File: config.mk
export PLATFORM = asap7
export DESIGN_NAME = dma_host_cfg_master
export DESIGN_NICKNAME = d
export VERILOG_FILES = /design/src/rtl/dma_host_pkg.sv /design/src/rtl/dma_poll_timer.sv /design/src/rtl/dma_host_cfg_master.sv
export SDC_FILE = /design/constraint.sdc
export NUM_CORES = 1
export LEC_CHECK = 0
export ABC_AREA = 0
export ABC_CLOCK_PERIOD_IN_PS = 205
export BUFFER_PORTS_ARGS = -buffer_cell BUFx2_ASAP7_75t_R
export CORE_UTILIZATION = 49
export CORNER = BC
export DETAILED_ROUTE_END_ITERATION = 12
export PLACE_DENSITY_LB_ADDON = 0.1
export SETUP_SLACK_MARGIN = 15.0
export SLEW_MARGIN = 40
export SYNTH_ARGS = -nofsm -noshare
export SYNTH_HDL_FRONTEND = slang
export SYNTH_SLANG_ARGS = --single-unit
File: constraint.sdc
# times in ps, capacitances in fF
create_clock -name clk0 -period 205 [get_ports clk0]
set_input_delay 41 -clock clk0 [delete_from_list [all_inputs] [get_ports clk0]]
set_output_delay 41 -clock clk0 [all_outputs]
set_load 5 [all_outputs]
File: src/rtl/dma_host_pkg.sv
// Shared command codes, register map, bit positions and FSM encoding for the
// host-side DMA register initiator.
package dma_host_pkg;

    localparam int unsigned PADD_W = 24;
    localparam int unsigned CMD_W  = 3;
    localparam int unsigned DATA_W = 32;
    localparam int unsigned CTRL_W = 10;

    localparam logic [CMD_W-1:0] CMD_IDLE = 3'b000;
    localparam logic [CMD_W-1:0] CMD_RD   = 3'b001;
    localparam logic [CMD_W-1:0] CMD_WR   = 3'b010;

    localparam logic [2:0] OFF_STAT  = 3'd0;
    localparam logic [2:0] OFF_RADDR = 3'd1;
    localparam logic [2:0] OFF_WADDR = 3'd2;
    localparam logic [2:0] OFF_LEN   = 3'd3;
    localparam logic [2:0] OFF_CTRL  = 3'd6;

    localparam logic [PADD_W-1:0] DMA_BASE = 24'h080000;

    localparam int unsigned ST_DONE = 0;
    localparam int unsigned ST_BUSY = 1;
    localparam int unsigned ST_REOP = 2;
    localparam int unsigned ST_WEOP = 3;
    localparam int unsigned ST_LEN  = 4;

    localparam int unsigned CT_BYTE = 0;
    localparam int unsigned CT_HW   = 1;
    localparam int unsigned CT_WORD = 2;
    localparam int unsigned CT_GO   = 3;
    localparam int unsigned CT_IEN  = 4;
    localparam int unsigned CT_REEN = 5;
    localparam int unsigned CT_WEEN = 6;
    localparam int unsigned CT_LEEN = 7;
    localparam int unsigned CT_RCON = 8;
    localparam int unsigned CT_WCON = 9;

    typedef enum logic [3:0] {
        S_IDLE, S_W_STAT, S_W_RADDR, S_W_WADDR, S_W_LEN, S_W_CTRL,
        S_R_STAT, S_R_WAIT, S_CAPTURE, S_W_CLR, S_FIN
    } state_e;

    // Control word with the go bit forced to the given value.
    function automatic logic [CTRL_W-1:0] with_go(input logic [CTRL_W-1:0] c, input logic go);
        logic [CTRL_W-1:0] r;
        r        = c;
        r[CT_GO] = go;
        return r;
    endfunction

endpackage

File: src/rtl/dma_poll_timer.sv
// Status-poll counter: cleared between sequences, advanced per unfinished poll,
// flags the final permitted poll.
module dma_poll_timer
    import dma_host_pkg::*;
#(
    parameter int unsigned POLL_LIMIT = 1024,
    parameter int unsigned POLL_W     = 11
) (
    input  logic clk,
    input  logic reset,
    input  logic clr,
    input  logic inc,
    output logic last_c
);

    logic [POLL_W-1:0] count;

    always_ff @(posedge clk) begin
        if (reset || clr) begin
            count <= '0;
        end else if (inc) begin
            count <= count + POLL_W'(1);
        end
    end

    assign last_c = (count == POLL_W'(POLL_LIMIT - 1));

endmodule

File: src/rtl/dma_host_cfg_master.sv
// Programs the DMA register block from one start request: clear status, load
// addresses/length/control with go, poll for done or timeout, then drop go.
module dma_host_cfg_master #(
    parameter int unsigned padd_size  = 24,
    parameter int unsigned cmd_size   = 3,
    parameter int unsigned data_size  = 32,
    parameter logic [padd_size-1:0] DMA_BASE = dma_host_pkg::DMA_BASE,
    parameter int unsigned POLL_LIMIT = 1024,
    parameter int unsigned POLL_W     = 11
) (
    input  logic                 clk0,
    input  logic                 reset,
    input  logic                 start,
    input  logic [data_size-1:0] src_addr,
    input  logic [data_size-1:0] dst_addr,
    input  logic [data_size-1:0] xfer_len,
    input  logic [9:0]           ctrl,
    output logic [cmd_size-1:0]  host_cmd,
    output logic [padd_size-1:0] host_addr,
    output logic [data_size-1:0] host_wdata,
    input  logic [data_size-1:0] host_rdata,
    output logic                 busy_o,
    output logic                 done_o,
    output logic                 err_o,
    output logic                 timeout_o,
    output logic [data_size-1:0] status_o
);
    import dma_host_pkg::*;

    state_e               state;
    logic [data_size-1:0] src_q, dst_q, len_q;
    logic [9:0]           ctrl_q;
    logic                 to_flag;
    logic                 req_ok_c, poll_clr_c, poll_inc_c, poll_last_c;

    function automatic logic [padd_size-1:0] reg_addr(input logic [2:0] off);
        return DMA_BASE + padd_size'(off);
    endfunction

    assign req_ok_c   = (xfer_len != '0) && $onehot(ctrl[2:0]);
    assign poll_clr_c = (state == S_IDLE);
    assign poll_inc_c = (state == S_CAPTURE) && !host_rdata[ST_DONE] && !poll_last_c;

    dma_poll_timer #(.POLL_LIMIT(POLL_LIMIT), .POLL_W(POLL_W)) u_poll (
        .clk    (clk0),
        .reset  (reset),
        .clr    (poll_clr_c),
        .inc    (poll_inc_c),
        .last_c (poll_last_c)
    );

    // Bus outputs are loaded on the edge that enters the state they belong to.
    always_ff @(posedge clk0) begin
        if (reset) begin
            state      <= S_IDLE;
            host_cmd   <= cmd_size'(CMD_IDLE);
            host_addr  <= '0;
            host_wdata <= '0;
            busy_o     <= 1'b0;
            done_o     <= 1'b0;
            err_o      <= 1'b0;
            timeout_o  <= 1'b0;
            status_o   <= '0;
            src_q      <= '0;
            dst_q      <= '0;
            len_q      <= '0;
            ctrl_q     <= '0;
            to_flag    <= 1'b0;
        end else begin
            host_cmd   <= cmd_size'(CMD_IDLE);
            host_addr  <= '0;
            host_wdata <= '0;
            done_o     <= 1'b0;
            err_o      <= 1'b0;
            timeout_o  <= 1'b0;
            case (state)
                S_IDLE: if (start) begin
                    src_q   <= src_addr;
                    dst_q   <= dst_addr;
                    len_q   <= xfer_len;
                    ctrl_q  <= ctrl;
                    to_flag <= 1'b0;
                    busy_o  <= 1'b1;
                    if (req_ok_c) begin
                        state     <= S_W_STAT;
                        host_cmd  <= cmd_size'(CMD_WR);
                        host_addr <= reg_addr(OFF_STAT);
                    end else begin
                        state  <= S_FIN;
                        done_o <= 1'b1;
                        err_o  <= 1'b1;
                    end
                end
                S_W_STAT: begin
                    state      <= S_W_RADDR;
                    host_cmd   <= cmd_size'(CMD_WR);
                    host_addr  <= reg_addr(OFF_RADDR);
                    host_wdata <= src_q;
                end
                S_W_RADDR: begin
                    state      <= S_W_WADDR;
                    host_cmd   <= cmd_size'(CMD_WR);
                    host_addr  <= reg_addr(OFF_WADDR);
                    host_wdata <= dst_q;
                end
                S_W_WADDR: begin
                    state      <= S_W_LEN;
                    host_cmd   <= cmd_size'(CMD_WR);
                    host_addr  <= reg_addr(OFF_LEN);
                    host_wdata <= len_q;
                end
                S_W_LEN: begin
                    state      <= S_W_CTRL;
                    host_cmd   <= cmd_size'(CMD_WR);
                    host_addr  <= reg_addr(OFF_CTRL);
                    host_wdata <= data_size'(with_go(ctrl_q, 1'b1));
                end
                S_W_CTRL, S_R_STAT, S_R_WAIT: begin
                    if (state == S_W_CTRL) begin
                        state     <= S_R_STAT;
                        host_cmd  <= cmd_size'(CMD_RD);
                        host_addr <= reg_addr(OFF_STAT);
                    end else begin
                        state <= (state == S_R_STAT) ? S_R_WAIT : S_CAPTURE;
                    end
                end
                // Read data has settled by now; done wins over the last-poll check.
                S_CAPTURE: begin
                    status_o <= host_rdata;
                    if (host_rdata[ST_DONE] || poll_last_c) begin
                        to_flag    <= !host_rdata[ST_DONE];
                        state      <= S_W_CLR;
                        host_cmd   <= cmd_size'(CMD_WR);
                        host_addr  <= reg_addr(OFF_CTRL);
                        host_wdata <= data_size'(with_go(ctrl_q, 1'b0));
                    end else begin
                        state     <= S_R_STAT;
                        host_cmd  <= cmd_size'(CMD_RD);
                        host_addr <= reg_addr(OFF_STAT);
                    end
                end
                S_W_CLR: begin
                    state     <= S_FIN;
                    done_o    <= 1'b1;
                    timeout_o <= to_flag;
                end
                S_FIN: begin
                    state  <= S_IDLE;
                    busy_o <= 1'b0;
                end
                default: state <= S_IDLE;
            endcase
        end
    end

endmodule

==> impl_summary.md, run 1 <==
Status
The flow ran to the end, and the final reports show no timing, DRC or antenna violations.

Clocking
The CTS tree is built. The number of H-tree levels is 4. In this run, CTS created clock tree buffers numbering 17.

The clock sink total is approximately 200. No sink is reached through more buffers than the 2 on the longest clock path. The clock latency of the later-clocked register in the worst-skew pair is ~65 ps. After clock tree synthesis, the clock-pin slew on the worst setup and hold paths is roughly 14 ps.

CTS placed an instance of BUFx4_ASAP7_75t_R at the clock tree root.

Power
In this run the power spent charging and discharging nets is roughly 1900 uW. The cell leakage power is ~0.099 uW. The combinational group share of total power is 0.379.

The overall power is approximately 5700 uW. IR analysis of the VDD net gives a maximum drop of 13.07 mV. The switching power as a share of total power is 0.3385. The share of total power dissipated in the clock network is 0.222.

Power spread over the standard cell area amounts to between 30,000 and 40,000 nW/um2. The sequential share of power is 0.399. The internal power is ~3800 uW.

Final layout
The layout overhead on the synthesized area is 29.81%. The count of inserted antenna diode cells is 0. The library cells used most frequently in the layout, excluding fill and tap cells, are BUFx2_ASAP7_75t_R, DFFHQNx1_ASAP7_75t_R, OA211x2_ASAP7_75t_R. The commonest non-fill, non-tap cell in the layout is BUFx2_ASAP7_75t_R. Of the cells placed in the final design, the portion with a size suffix greater than 1 is 0.5719.

The final layout contains around 1,300 nets.

Placed design
The final weighted congestion of routability-driven global placement is around 0.56. The total of buffers placed on input and output ports is between 200 and 250. The HPWL after detailed placement is ~1800 um.

Drt
For this block, the via count after detailed routing is roughly 9,000. After the first detailed-routing iteration, the DRC count stood at 159. The M2 wire length is 998 um.

The post-detailed-routing wire length is between 2000 and 3000 um. Using the TritonRoute via totals, the vias-per-cell ratio works out to just under 7. The pre-antenna-repair detailed-routing pass consisted of 4 iterations. For this run, design rule violations remaining after detail routing come to 0. The total M4 wirelength after detailed routing is ~320 um.

After detailed routing, the average wire length per cell comes to between 2 and 2.5 um. The routed design uses between 1000 and 1500 um of M3 wire. Once detail routing completed, the nets flagged for antenna violations numbered 0.

Synth
Synthesis inferred just under 200 register bits. The portion of the post-synthesis area used by sequential elements is 0.4858. The area share of the largest cell type after synthesis is 0.4858.

In the synthesized netlist the dominant register cell turns out to be DFFHQNx1_ASAP7_75t_R. The biggest area contributor in the post-synthesis netlist is DFFHQNx1_ASAP7_75t_R. The number of different library cells used by synthesis comes to 34. The number of warnings reported in the yosys synthesis log is 1. After synthesis, the share of flip-flops with an asynchronous set or reset is 0. The per-instance average area after synthesis is 0.1407 um2.

The synthesized netlist occupies a cell area of ~120 um2. The number of instances in the synthesized netlist is approximately 830. By area the synthesized netlist is led by DFFHQNx1_ASAP7_75t_R, OA211x2_ASAP7_75t_R, NAND2x1_ASAP7_75t_R, OA222x2_ASAP7_75t_R, BUFx2_ASAP7_75t_R.

STA
Dividing the final minimum period by the clock period gives 0.9314. The tightest hold path in the finished design has a slack of between 4 and 5 ps. Setup repair after global routing could not meet its margin everywhere. Derived from the worst setup path, the maximum achievable clock frequency is between 5000 and 6000 MHz. The worst path needs 190.9 ps of the cycle, external delays included. The number of pins exceeding their max-slew limit in the final report was 0.

On the final layout, the worst clock skew is ~5 ps. The number of hold violations in the final report is 0. The total of endpoints with negative setup slack in the final report is 0. The relative slew slack is 0.7311. The transition at the pin with the smallest max-transition slack is around 86 ps.

Global route
The sum of overflow across all layers after global routing is 0. For this run, the total global-route usage over all layers was measured as 0.1031. The number of global-route vias before repair was around 8,400.

The first-pass GRT wire length is 4061 um. Entering global routing, the biggest net connects 75 pins.

Floorplan
The placeable core area is ~230 um2. The area enclosed by the die boundary is between 300 and 400 um2. The number of rows created at floorplan is 56.

The die is roughly 17 um wide. The chip height is 17.46 um. The count of boundary I/O pins is roughly 240. The initial utilization of the core area, before any placement, comes to 0.5030.

Worst setup path
The data required time at the worst endpoint is roughly 260 ps. The data arrival time at the worst-slack endpoint is approximately 250 ps. The critical path class is reg2reg. The category of the worst setup path launch point is a register. The delay of the slowest cell on the worst path is roughly 44 ps. The type of destination of the critical path is a register. The library cell contributing the largest single delay on the critical path is OR3x4_ASAP7_75t_R. The maximum fanout count along the critical path is 28. The critical path goes through BUFx6f > NAND2x2 > OR3x4 > BUFx12f > NAND2x1 > OA211x2.

Flow run
The number of violations of the max-capacitance limit is 0.

Worst hold path
The worst hold path belongs to the class in2reg.
==> critical path: cells and delay by family (launching register included) <==
kind	cells	cell delay, ps
compound gates	1	20
simple gates	3	66
buf+inv	2	40
flops	1	43
==> cell type report <==
type                       count  area (um2)
multi-input combinational    465       50.16
timing repair buffer         380       30.18
sequential                   195       56.88
inverter                      89       3.951
tie                           21      0.9185
tap                          112       3.266
fill                        1185       80.76
clock inverter                11       2.114
clock buffer                  21       4.476
==> flip-flops by register name, indices dropped and copies added (netlist names) <==
| register | count |
|---|---|
| dst_q | 32 |
| busy_o | 1 |
| u_poll.count | 11 |
| src_q | 32 |
| state | 4 |
| err_o | 1 |
| host_wdata | 32 |
| to_flag | 1 |
| timeout_o | 1 |
| status_o | 32 |
| host_addr | 4 |
| len_q | 32 |
| host_cmd | 2 |
| done_o | 1 |
| ctrl_q | 9 |
==> power by group through the flow <==
stage	sequential (uW)	clock (uW)	combinational [uW]
6_report	2280	1270	2160
5_1_grt	2300	1320	2250
4_1_cts	2280	1280	2040
3_5_place_dp	2330	0	1960
3_3_place_gp	2330	0	1950
2_1_floorplan	2300	0	1660
==> cells in the mapped netlist (2+ instances only) <==
cell                    n
AND2x2_ASAP7_75t_R     12
AND3x1_ASAP7_75t_R     14
AND4x1_ASAP7_75t_R      3
AO21x1_ASAP7_75t_R      7
AO221x1_ASAP7_75t_R     2
AO32x1_ASAP7_75t_R      3
AOI21x1_ASAP7_75t_R     4
BUFx2_ASAP7_75t_R      71
BUFx3_ASAP7_75t_R      10
BUFx6f_ASAP7_75t_R      3
DFFHQNx1_ASAP7_75t_R  195
INVx1_ASAP7_75t_R      88
NAND2x1_ASAP7_75t_R   110
NAND2x2_ASAP7_75t_R     2
NOR2x1_ASAP7_75t_R     28
NOR2x2_ASAP7_75t_R      8
NOR3x1_ASAP7_75t_R      2
OA211x2_ASAP7_75t_R   141
OA21x2_ASAP7_75t_R     17
OA222x2_ASAP7_75t_R    31
OAI21x1_ASAP7_75t_R     8
OR2x2_ASAP7_75t_R      33
OR3x1_ASAP7_75t_R      12
OR4x1_ASAP7_75t_R      12
OR5x1_ASAP7_75t_R       5
XNOR2x2_ASAP7_75t_R     2
XOR2x2_ASAP7_75t_R      2
==> routing by layer <==
metal  part of all wire  track usage
M2                 0.37       0.2324
M3                 0.47       0.1965
M4                 0.12      0.04726
M5                0.042      0.03077
M6                    0            0
M7                    0            0
==> stage by stage <==
step	instances	area (um2)	setup TNS, ps	utilization	setup slack, ps
floorplan	852	118.0	0	-	12.44
CTS	1277	149.6	0	0.6430	15.61
global route	1294	151.9	0	0.6529	12.82
global placement	1138	135.0	-1.509	0.5802	-1.509
finish	1294	151.9	0	0.6529	14.07
detailed placement	1138	135.0	-1.451	0.5802	-1.451
==> logic make-up (layout without fill, tap and decap cells) <==
family | Yosys count | in the layout | share of synthesized area
XOR/XNOR | 4 | 4 | 0.005481
AO/OA/AOI/OAI | 215 | 216 | 0.2273
buffers and inverters | 174 | 501 | 0.08981
AND/OR/NAND/NOR | 243 | 245 | 0.1912
other | 1 | 21 | 0.0003737
flip-flops | 195 | 195 | 0.4858
==> path summary, 6_finish.rpt <==
| kind | to | cells past startpoint | startpoint | slack, ps |
|---|---|---|---|---|
| worst min-delay path | ctrl_q[2] | 2 | ctrl[2] | 4 |
| worst max-delay path | len_q[5] | 6 | state[3] | 14 |
| worst max register to register | len_q[5] | 6 | state[3] | 14 |
| worst min register to register | u_poll.count[9] | 1 | u_poll.count[9] | 35 |
==> what timing repair did <==
item | CTS | global route
gates cloned | 3 | 6
resized for setup | 4 | 19
pin swaps | 5 | 19
setup buffers | 3 | 10
endpoints found under the hold margin | 101 | 1
setup endpoints to repair | 108 | 127
hold buffers | 101 | 1
Power figures use the tool's default switching activity.
==> run 2: changes to the inputs <==
- ABC_AREA: 0 -> 1
==> impl_summary.md, run 2 <==
Status
The flow ran to the end, but the final reports show violations. The final reports fail on setup timing.

Final layout
The proportion of layout cells with a drive suffix above 1 is 0.5666 (-0.005293). Leaving out fill and tap cells, the most frequent cells in the layout are BUFx2_ASAP7_75t_R, OA21x2_ASAP7_75t_R, DFFHQNx1_ASAP7_75t_R. The count of inserted antenna diode cells is 0 (unchanged).

The commonest non-fill, non-tap cell in the layout is BUFx2_ASAP7_75t_R. The filler cell count in the final layout is 1,368 (+15%). The number of nets in the layout is 1,524 (+16%). The layout overhead on the synthesized area is 30.67%.

Worst setup path
The data arrival time at the worst-slack endpoint was 269 ps (+24 ps). The worst setup path is of the reg2reg kind. The cell that appears most often on the critical path is OA21x2_ASAP7_75t_R. The sum of buffers and inverters on the critical path came to 1 (-1). The worst setup path is launched from a register.

The delay of the slowest cell on the worst path is 50 ps (+6 ps). The maximum fanout count along the critical path came to 79 (+180%). Walking the worst path, the cells encountered are AND2x4 > AND3x4 > BUFx24 > OA21x2 > OA21x2. On the critical path, the stage with the largest delay is an instance of DFFHQNx2_ASAP7_75t_R. The type of destination of the critical path is a register. The family with the most delay on the worst path is flip-flops.

The data required time at the worst endpoint is 262 ps (+2 ps).

Synth
By count the netlist is led by OA21x2_ASAP7_75t_R, DFFHQNx1_ASAP7_75t_R, INVx1_ASAP7_75t_R. The number of storage elements in the synthesis netlist was 195 (unchanged). The proportion of synthesized flip-flops having asynchronous set or reset came to 0 (unchanged).

In the post-synthesis netlist, the biggest area contributors are DFFHQNx1_ASAP7_75t_R, OA21x2_ASAP7_75t_R, INVx1_ASAP7_75t_R, NOR2x1_ASAP7_75t_R, NAND2x1_ASAP7_75t_R. Yosys instantiated no cell more often than OA21x2_ASAP7_75t_R. The number of warnings reported in the yosys synthesis log is 1 (unchanged). The portion of the post-synthesis area used by sequential elements is 0.4500 (-0.03577). The count of distinct cell types in the synthesized netlist came to 29 (-15%). The number of instances in the synthesized netlist is 983 (+18%). The post-synthesis instance area was 126.4 um2 (+7.9%). Among all flip-flop cells after synthesis, the most frequent one is DFFHQNx1_ASAP7_75t_R. The area share of the largest cell type after synthesis is 0.4500 (-0.03577). The largest area contributor in the synthesized netlist is DFFHQNx1_ASAP7_75t_R. The per-instance average area after synthesis was 0.1285 um2 (-8.6%).

Drt
The post-detailed-routing wire length was 2809 um (+4.7%). The number of nets still failing antenna checks after routing came to 0 (unchanged). The via count is 9,662 (+7.2%). The iteration count of the initial detailed-routing pass was 4 (unchanged). The detailed-route wire length per cell is 1.855 um (-10%).

The number of DRC markers in iteration 0 came to 103 (-35%). The final routed DRC violation total is 0 (unchanged). The detail-routed via count per cell is 6.382 (-8.4%).

Floorplan
The number of rows created at floorplan is 59 (+5.4%). The chip height was 18.06 um (+3.4%). The count of boundary I/O pins is 236 (unchanged). The die width is 18.06 um (+3.4%).

The area enclosed by the die boundary was 326.1 um2 (+7.0%). The initial core utilization is 0.4962 (-0.006786). The placeable core area was 254.6 um2 (+9.4%).

Placed design
The total of buffers placed on input and output ports came to 213 (unchanged). The final weighted congestion of routability-driven global placement is 0.5364 (-4.1%). The HPWL after detailed placement is 1892 um (+6.2%). The minimum setup slack after placement came to 10.43 ps (+11.88 ps).

Global route
The total global-route track usage is 0.1017 (-0.001369). The sum of overflow across all layers after global routing is 0 (unchanged). The first-pass GRT wire length is 4264 um (+5.0%). The number of global-route vias before repair was 8,909 (+5.8%). The maximum number of pins on one net before global-route repair was 80 (+6.7%).

Power
The cell leakage power was 0.1033 uW (+4.3%). The switching component of the power is 2293 uW (+19%). The combinational group share of total power is 0.427 (+0.048).

The share of total power in the clock network is 0.194 (-0.028). The peak supply drop came to 15.98 mV (+22%). The sequential share of power is 0.380 (-0.019). The switching power as a share of total power is 0.3554 (+0.01687). The power density over the cells came to 39,090 nW/um2 (+4.0%). The internal power is 4160 uW (+10%).

Flow run
The number of violations of the max-capacitance limit was 0 (unchanged).

Clocking
The clock root buffer is BUFx4_ASAP7_75t_R. The maximum number of buffers from clock root to sink is 2 (unchanged). The clock-pin transition on the worst setup and hold timing paths is 15 ps (about the same). The clock sink total is 195 (unchanged). The number of buffers inserted during clock tree synthesis is 17 (unchanged). TritonCTS built the clock tree.

The clock latency of the later-clocked register in the worst-skew pair came to 68 ps (+3 ps). The number of H-tree levels was 4 (unchanged).

STA
The minimum clock period is 212.5 ps (+21.60 ps). The final clock period utilization by the worst path was 1.037 (+0.1054). The upper clock frequency limit is 4705 MHz (-10%). The worst setup slack after layout was -7.530 ps (-21.60 ps). The total of endpoints with negative setup slack in the final report is 26 (+26). The transition at the pin with the smallest max-transition slack is 117.5 ps (+31.44 ps). The number of hold violations in the final report came to 0 (unchanged). Setup repair after global routing could not meet its margin everywhere.

The number of pins exceeding their max-slew limit in the final report is 0 (unchanged). The final sum of negative setup slack came to -115.5 ps (-115.5 ps). The relative slew slack was 0.6328 (-0.09824). The setup clock skew after layout was 8.895 ps (+3.899 ps).

Worst hold path
The path type of the worst min-delay path is in2reg.
[run 2: cell types whose count changed in the layout (fill, tap and decap cells not counted), sizes merged, moves of 41 or more]
cell	change
OA21	+232
NAND2	-51
BUF	+59
INV	+89
NOR2	+41
OA211	-112
[run 2: final timing paths]
check	startpoint	end	slack, ps	depth (start not counted)
worst max-delay path	state[3]	len_q[12]	-8	5
worst max register to register	state[3]	len_q[12]	-8	5
worst min-delay path	dst_addr[14]	dst_q[14]	3	3
worst min register to register	to_flag	to_flag	38	1
[run 2: worst min-delay path, cell delays in order]
cell and delay (ps):
BUFx2_ASAP7_75t_R 11, BUFx2_ASAP7_75t_R 13, OA21x2_ASAP7_75t_R 16
[run 2: kinds of logic (layout without fill, tap and decap cells)]
logic type	after synthesis	count (layout)	share of synthesized area
AOI/OAI and AO/OA	358	358	0.3050
xor gates and xnor gates	2	2	0.002539
buffers and inverters	259	652	0.1184
DFF	195	195	0.4500
other	1	21	0.0003462
and+or+nand+nor	168	168	0.1237
[run 2: repair_timing]
action,CTS,global route
setup buffers,0,15
pin swaps,0,4
hold buffers,136,45
resized for setup,2,14
endpoints found under the setup margin,3,153
endpoints found under the hold margin,120,45
cloned,0,2
[run 2: through the flow]
step / cells / instance area (um2) / hold slack, ps / utilization / power, uW
after global placement: 1284 / 142.9 / 37.32 / 0.5612 / 5081
final: 1514 / 165.1 / 3.174 / 0.6484 / 6453
after detailed placement: 1284 / 142.9 / 37.85 / 0.5612 / 5086
after CTS: 1452 / 159.8 / 0.001193 / 0.6277 / 6364
after global routing: 1514 / 165.1 / 0.06666 / 0.6484 / 6638
after floorplan: 1003 / 127.2 / 36.53 / - / 4730
[run 2: power by group through the flow]
stage	Clock (uW)	Combinational [uW]	Sequential, uW
floorplan	0	2240	2490
global placement	0	2580	2500
detailed placement	0	2580	2510
CTS	1260	2650	2450
global route	1300	2870	2470
finish	1250	2750	2450
[run 2: routing by layer]
layer / vias to the layer above / wire length (um) / global-route usage
M6: 0 / 0 / 0
M5: 0 / 124 / 0.03375
M3: 528 / 1330 / 0.1994
M7: - / 0 / 0
M1: 3944 / - / -
M2: 5042 / 1090 / 0.2331
M4: 148 / 263 / 0.03264
[run 2: area by class of cell]
class / instances / area, um2 / area share
clock buffer: 20 / 4.112 / 0.02490
timing repair buffer: 440 / 34.10 / 0.2066
clock inverter: 12 / 2.858 / 0.01731
tie: 21 / 0.9185 / 0.005563
multi-input combinational: 528 / 54.63 / 0.3309
timing repair inverter: 1 / 0.08748 / 0.0005298
inverter: 179 / 8.063 / 0.04883
tap: 118 / 3.441 / 0.02084
sequential: 195 / 56.89 / 0.3446
==> run 3: changes to the inputs <==
- SETUP_SLACK_MARGIN: 15.0 -> 40.0
==> impl_summary.md, run 3 (synthesis results as in run 2) <==
Placed design
The total of buffers placed on input and output ports came to 213 (unchanged). The final weighted congestion of routability-driven global placement is 0.5390 (+0.48%). The cell count after placement came to 1,289 (+0.39%). The HPWL after detailed placement is 1964 um (+3.8%). The minimum setup slack after placement is 2.689 ps (-7.737 ps).

STA
The minimum clock period was 188.0 ps (-24.49 ps). The worst setup slack after layout came to 16.96 ps (+24.49 ps). The final sum of negative setup slack is 0 ps (+115.5 ps).

The final clock period utilization by the worst path came to 0.9173 (-0.1195). The transition at the pin with the smallest max-transition slack came to 79.03 ps (-38.47 ps). The number of hold violations in the final report came to 0 (unchanged). The total of endpoints with negative setup slack in the final report was 0 (-100%). The relative slew slack is 0.7530 (+0.1202).

Setup repair after global routing could not meet its margin everywhere. The upper clock frequency limit is 5318 MHz (+13%). The number of pins exceeding their max-slew limit in the final report is 0 (unchanged). The tightest hold margin is 1.729 ps (-1.445 ps). The setup clock skew after layout is 4.825 ps (-4.070 ps).

Clocking
The maximum number of buffers from clock root to sink came to 2 (unchanged). The number of buffers inserted during clock tree synthesis is 17 (unchanged). The number of H-tree levels is 4 (unchanged).

The clock-pin transition on the worst setup and hold timing paths is 15 ps (about the same). The CTS tree is built. The clock latency of the later-clocked register in the worst-skew pair is 66 ps (-2 ps).

The clock sink total is 195 (unchanged). The cell sitting at the root of the clock tree is a BUFx4_ASAP7_75t_R.

Final layout
The number of nets in the layout is 1,569 (+3.0%). The filler cell count in the final layout is 1,331 (-2.7%). The proportion of layout cells with a drive suffix above 1 was 0.6031 (+0.03643). Relative to the synthesized area, the layout overhead comes to 39.86%. The count of inserted antenna diode cells is 0 (unchanged). The library cell used most frequently in the layout, excluding fill and tap cells, is BUFx2_ASAP7_75t_R. The count of placed standard cells in the final layout, fillers left out is 1,559 (+3.0%). In the layout the commonest cells are BUFx2_ASAP7_75t_R, OA21x2_ASAP7_75t_R, DFFHQNx1_ASAP7_75t_R.

Worst setup path
The data arrival time at the worst-slack endpoint is 248 ps (-21 ps). The maximum fanout count along the critical path was 12 (-85%). The category of the worst setup path launch point is a register. The type of destination of the critical path is a register.

The critical path class is reg2reg. The data required time at the worst endpoint is 265 ps (+3 ps).

Status
The run finished with clean final reports.

Floorplan
The count of boundary I/O pins is 236 (unchanged). The area enclosed by the die boundary is 326.1 um2 (unchanged). The placeable core area is 254.6 um2 (unchanged). The die width is 18.06 um (unchanged). The number of rows created at floorplan is 59 (unchanged).

The initial core utilization was 0.4962 (unchanged). The chip height is 18.06 um (unchanged).

Global route
The number of global-route vias before repair came to 9,359 (+5.1%). The first-pass GRT wire length was 4490 um (+5.3%). The M3 capacity usage during global routing is 0.2123 (+0.01290). The layer flagged by global routing as most heavily used is M2. The total global-route track usage is 0.1074 (+0.005679).

The global-route M2 utilization is 0.2469 (+0.01374). The maximum number of pins on one net before global-route repair is 34 (-57%). The sum of overflow across all layers after global routing was 0 (unchanged). The M4 demand-to-capacity share in global routing is 0.03625 (+0.003613).

Drt
The number of DRC markers in iteration 0 came to 125 (+21%). The iteration count of the initial detailed-routing pass is 4 (unchanged). The number of nets still failing antenna checks after routing is 0 (unchanged). The via count is 10,170 (+5.3%).

The final routed DRC violation total is 0 (unchanged). The post-detailed-routing wire length is 3127 um (+11%). The detailed-route wire length per cell was 2.006 um (+8.1%). The detail-routed via count per cell was 6.523 (+2.2%).

Power
The power density over the cells is 41,680 nW/um2 (+6.6%). The overall power came to 7366 uW (+14%). The cell leakage power is 0.1206 uW (+17%). The peak supply drop is 18.28 mV (+14%).

Worst hold path
The path type of the worst min-delay path is in2reg.

Flow run
The number of violations of the max-capacitance limit came to 0 (unchanged).
[run 3: changes by cell type in the layout (fill, tap and decap cells not counted), moves of 3 or more]
cell                      delta
CKINVDCx8_ASAP7_75t_R        -3
NOR2x1_ASAP7_75t_R           -6
INVx5_ASAP7_75t_R            +4
INVx1_ASAP7_75t_R            -3
BUFx3_ASAP7_75t_R          +102
BUFx12f_ASAP7_75t_R         +21
BUFx4_ASAP7_75t_R            +6
BUFx2_ASAP7_75t_R          -105
BUFx4f_ASAP7_75t_R           +3
NOR2x2_ASAP7_75t_R           +6
BUFx6f_ASAP7_75t_R          +17
CKINVDCx6p67_ASAP7_75t_R     +3
NAND2x1_ASAP7_75t_R         -22
NAND2x2_ASAP7_75t_R         +22
[run 3: worst paths after layout]
path	start	endpoint	slack (ps)	cells after the start
hold / removal	dst_addr[20]	dst_q[20]	2	3
setup reg to reg	state[0]	host_wdata[23]	17	6
setup / recovery	state[0]	host_wdata[23]	17	6
hold reg to reg	to_flag	to_flag	39	1
[run 3: metal layers]
| metal | routed length, um | part of all wire | up-vias |
|---|---|---|---|
| M1 | - | - | 4035 |
| M2 | 1203 | 0.38 | 5401 |
| M3 | 1475 | 0.47 | 602 |
| M4 | 326 | 0.10 | 132 |
| M5 | 122 | 0.039 | 0 |
| M6 | 0 | 0 | 0 |
| M7 | 0 | 0 | - |
[run 3: critical path, cell delays in order, from the launching register on]
cell and delay (ps):
DFFHQNx1_ASAP7_75t_R 42, BUFx3_ASAP7_75t_R 17, INVx2_ASAP7_75t_R 12, NAND2x1_ASAP7_75t_R 21
INVx1_ASAP7_75t_R 35, AO32x1_ASAP7_75t_R 34, OA21x2_ASAP7_75t_R 17
[run 3: metrics by stage]
stage | area (um2) | utilization
floorplan | 130.3 | -
global route | 176.7 | 0.6940
detailed placement | 144.4 | 0.5671
CTS | 168.9 | 0.6634
finish | 176.7 | 0.6940
global placement | 144.4 | 0.5671
[run 3: area by class of cell]
type,instances,area [um2],area share
Clock inverter,12,2.449,0.01386
Sequential cell,195,56.91,0.3220
Multi-Input combinational cell,529,56.53,0.3199
Timing Repair inverter,3,0.3062,0.001733
Clock buffer,20,3.951,0.02236
Inverter,179,8.398,0.04752
Timing Repair Buffer,482,43.81,0.2479
Tap cell,118,3.441,0.01947
Tie cell,21,0.9185,0.005198
[run 3: power breakdown]
group	total, uW	switching, uW	leakage [uW]	internal, uW
Clock	1210	614	0.00488	592
Sequential	2480	203	0.0319	2270
Combinational	3680	1780	0.0839	1910
Total	7370	2590	0.121	4770
[run 3: timing repair]
action / CTS / global route
setup buffers: 41 / 20
endpoints found under the setup margin: 262 / 265
pin swaps: 45 / 32
endpoints found under the hold margin: 123 / 26
cloned: 12 / 15
resized for setup: 134 / 62
hold buffers: 124 / 26
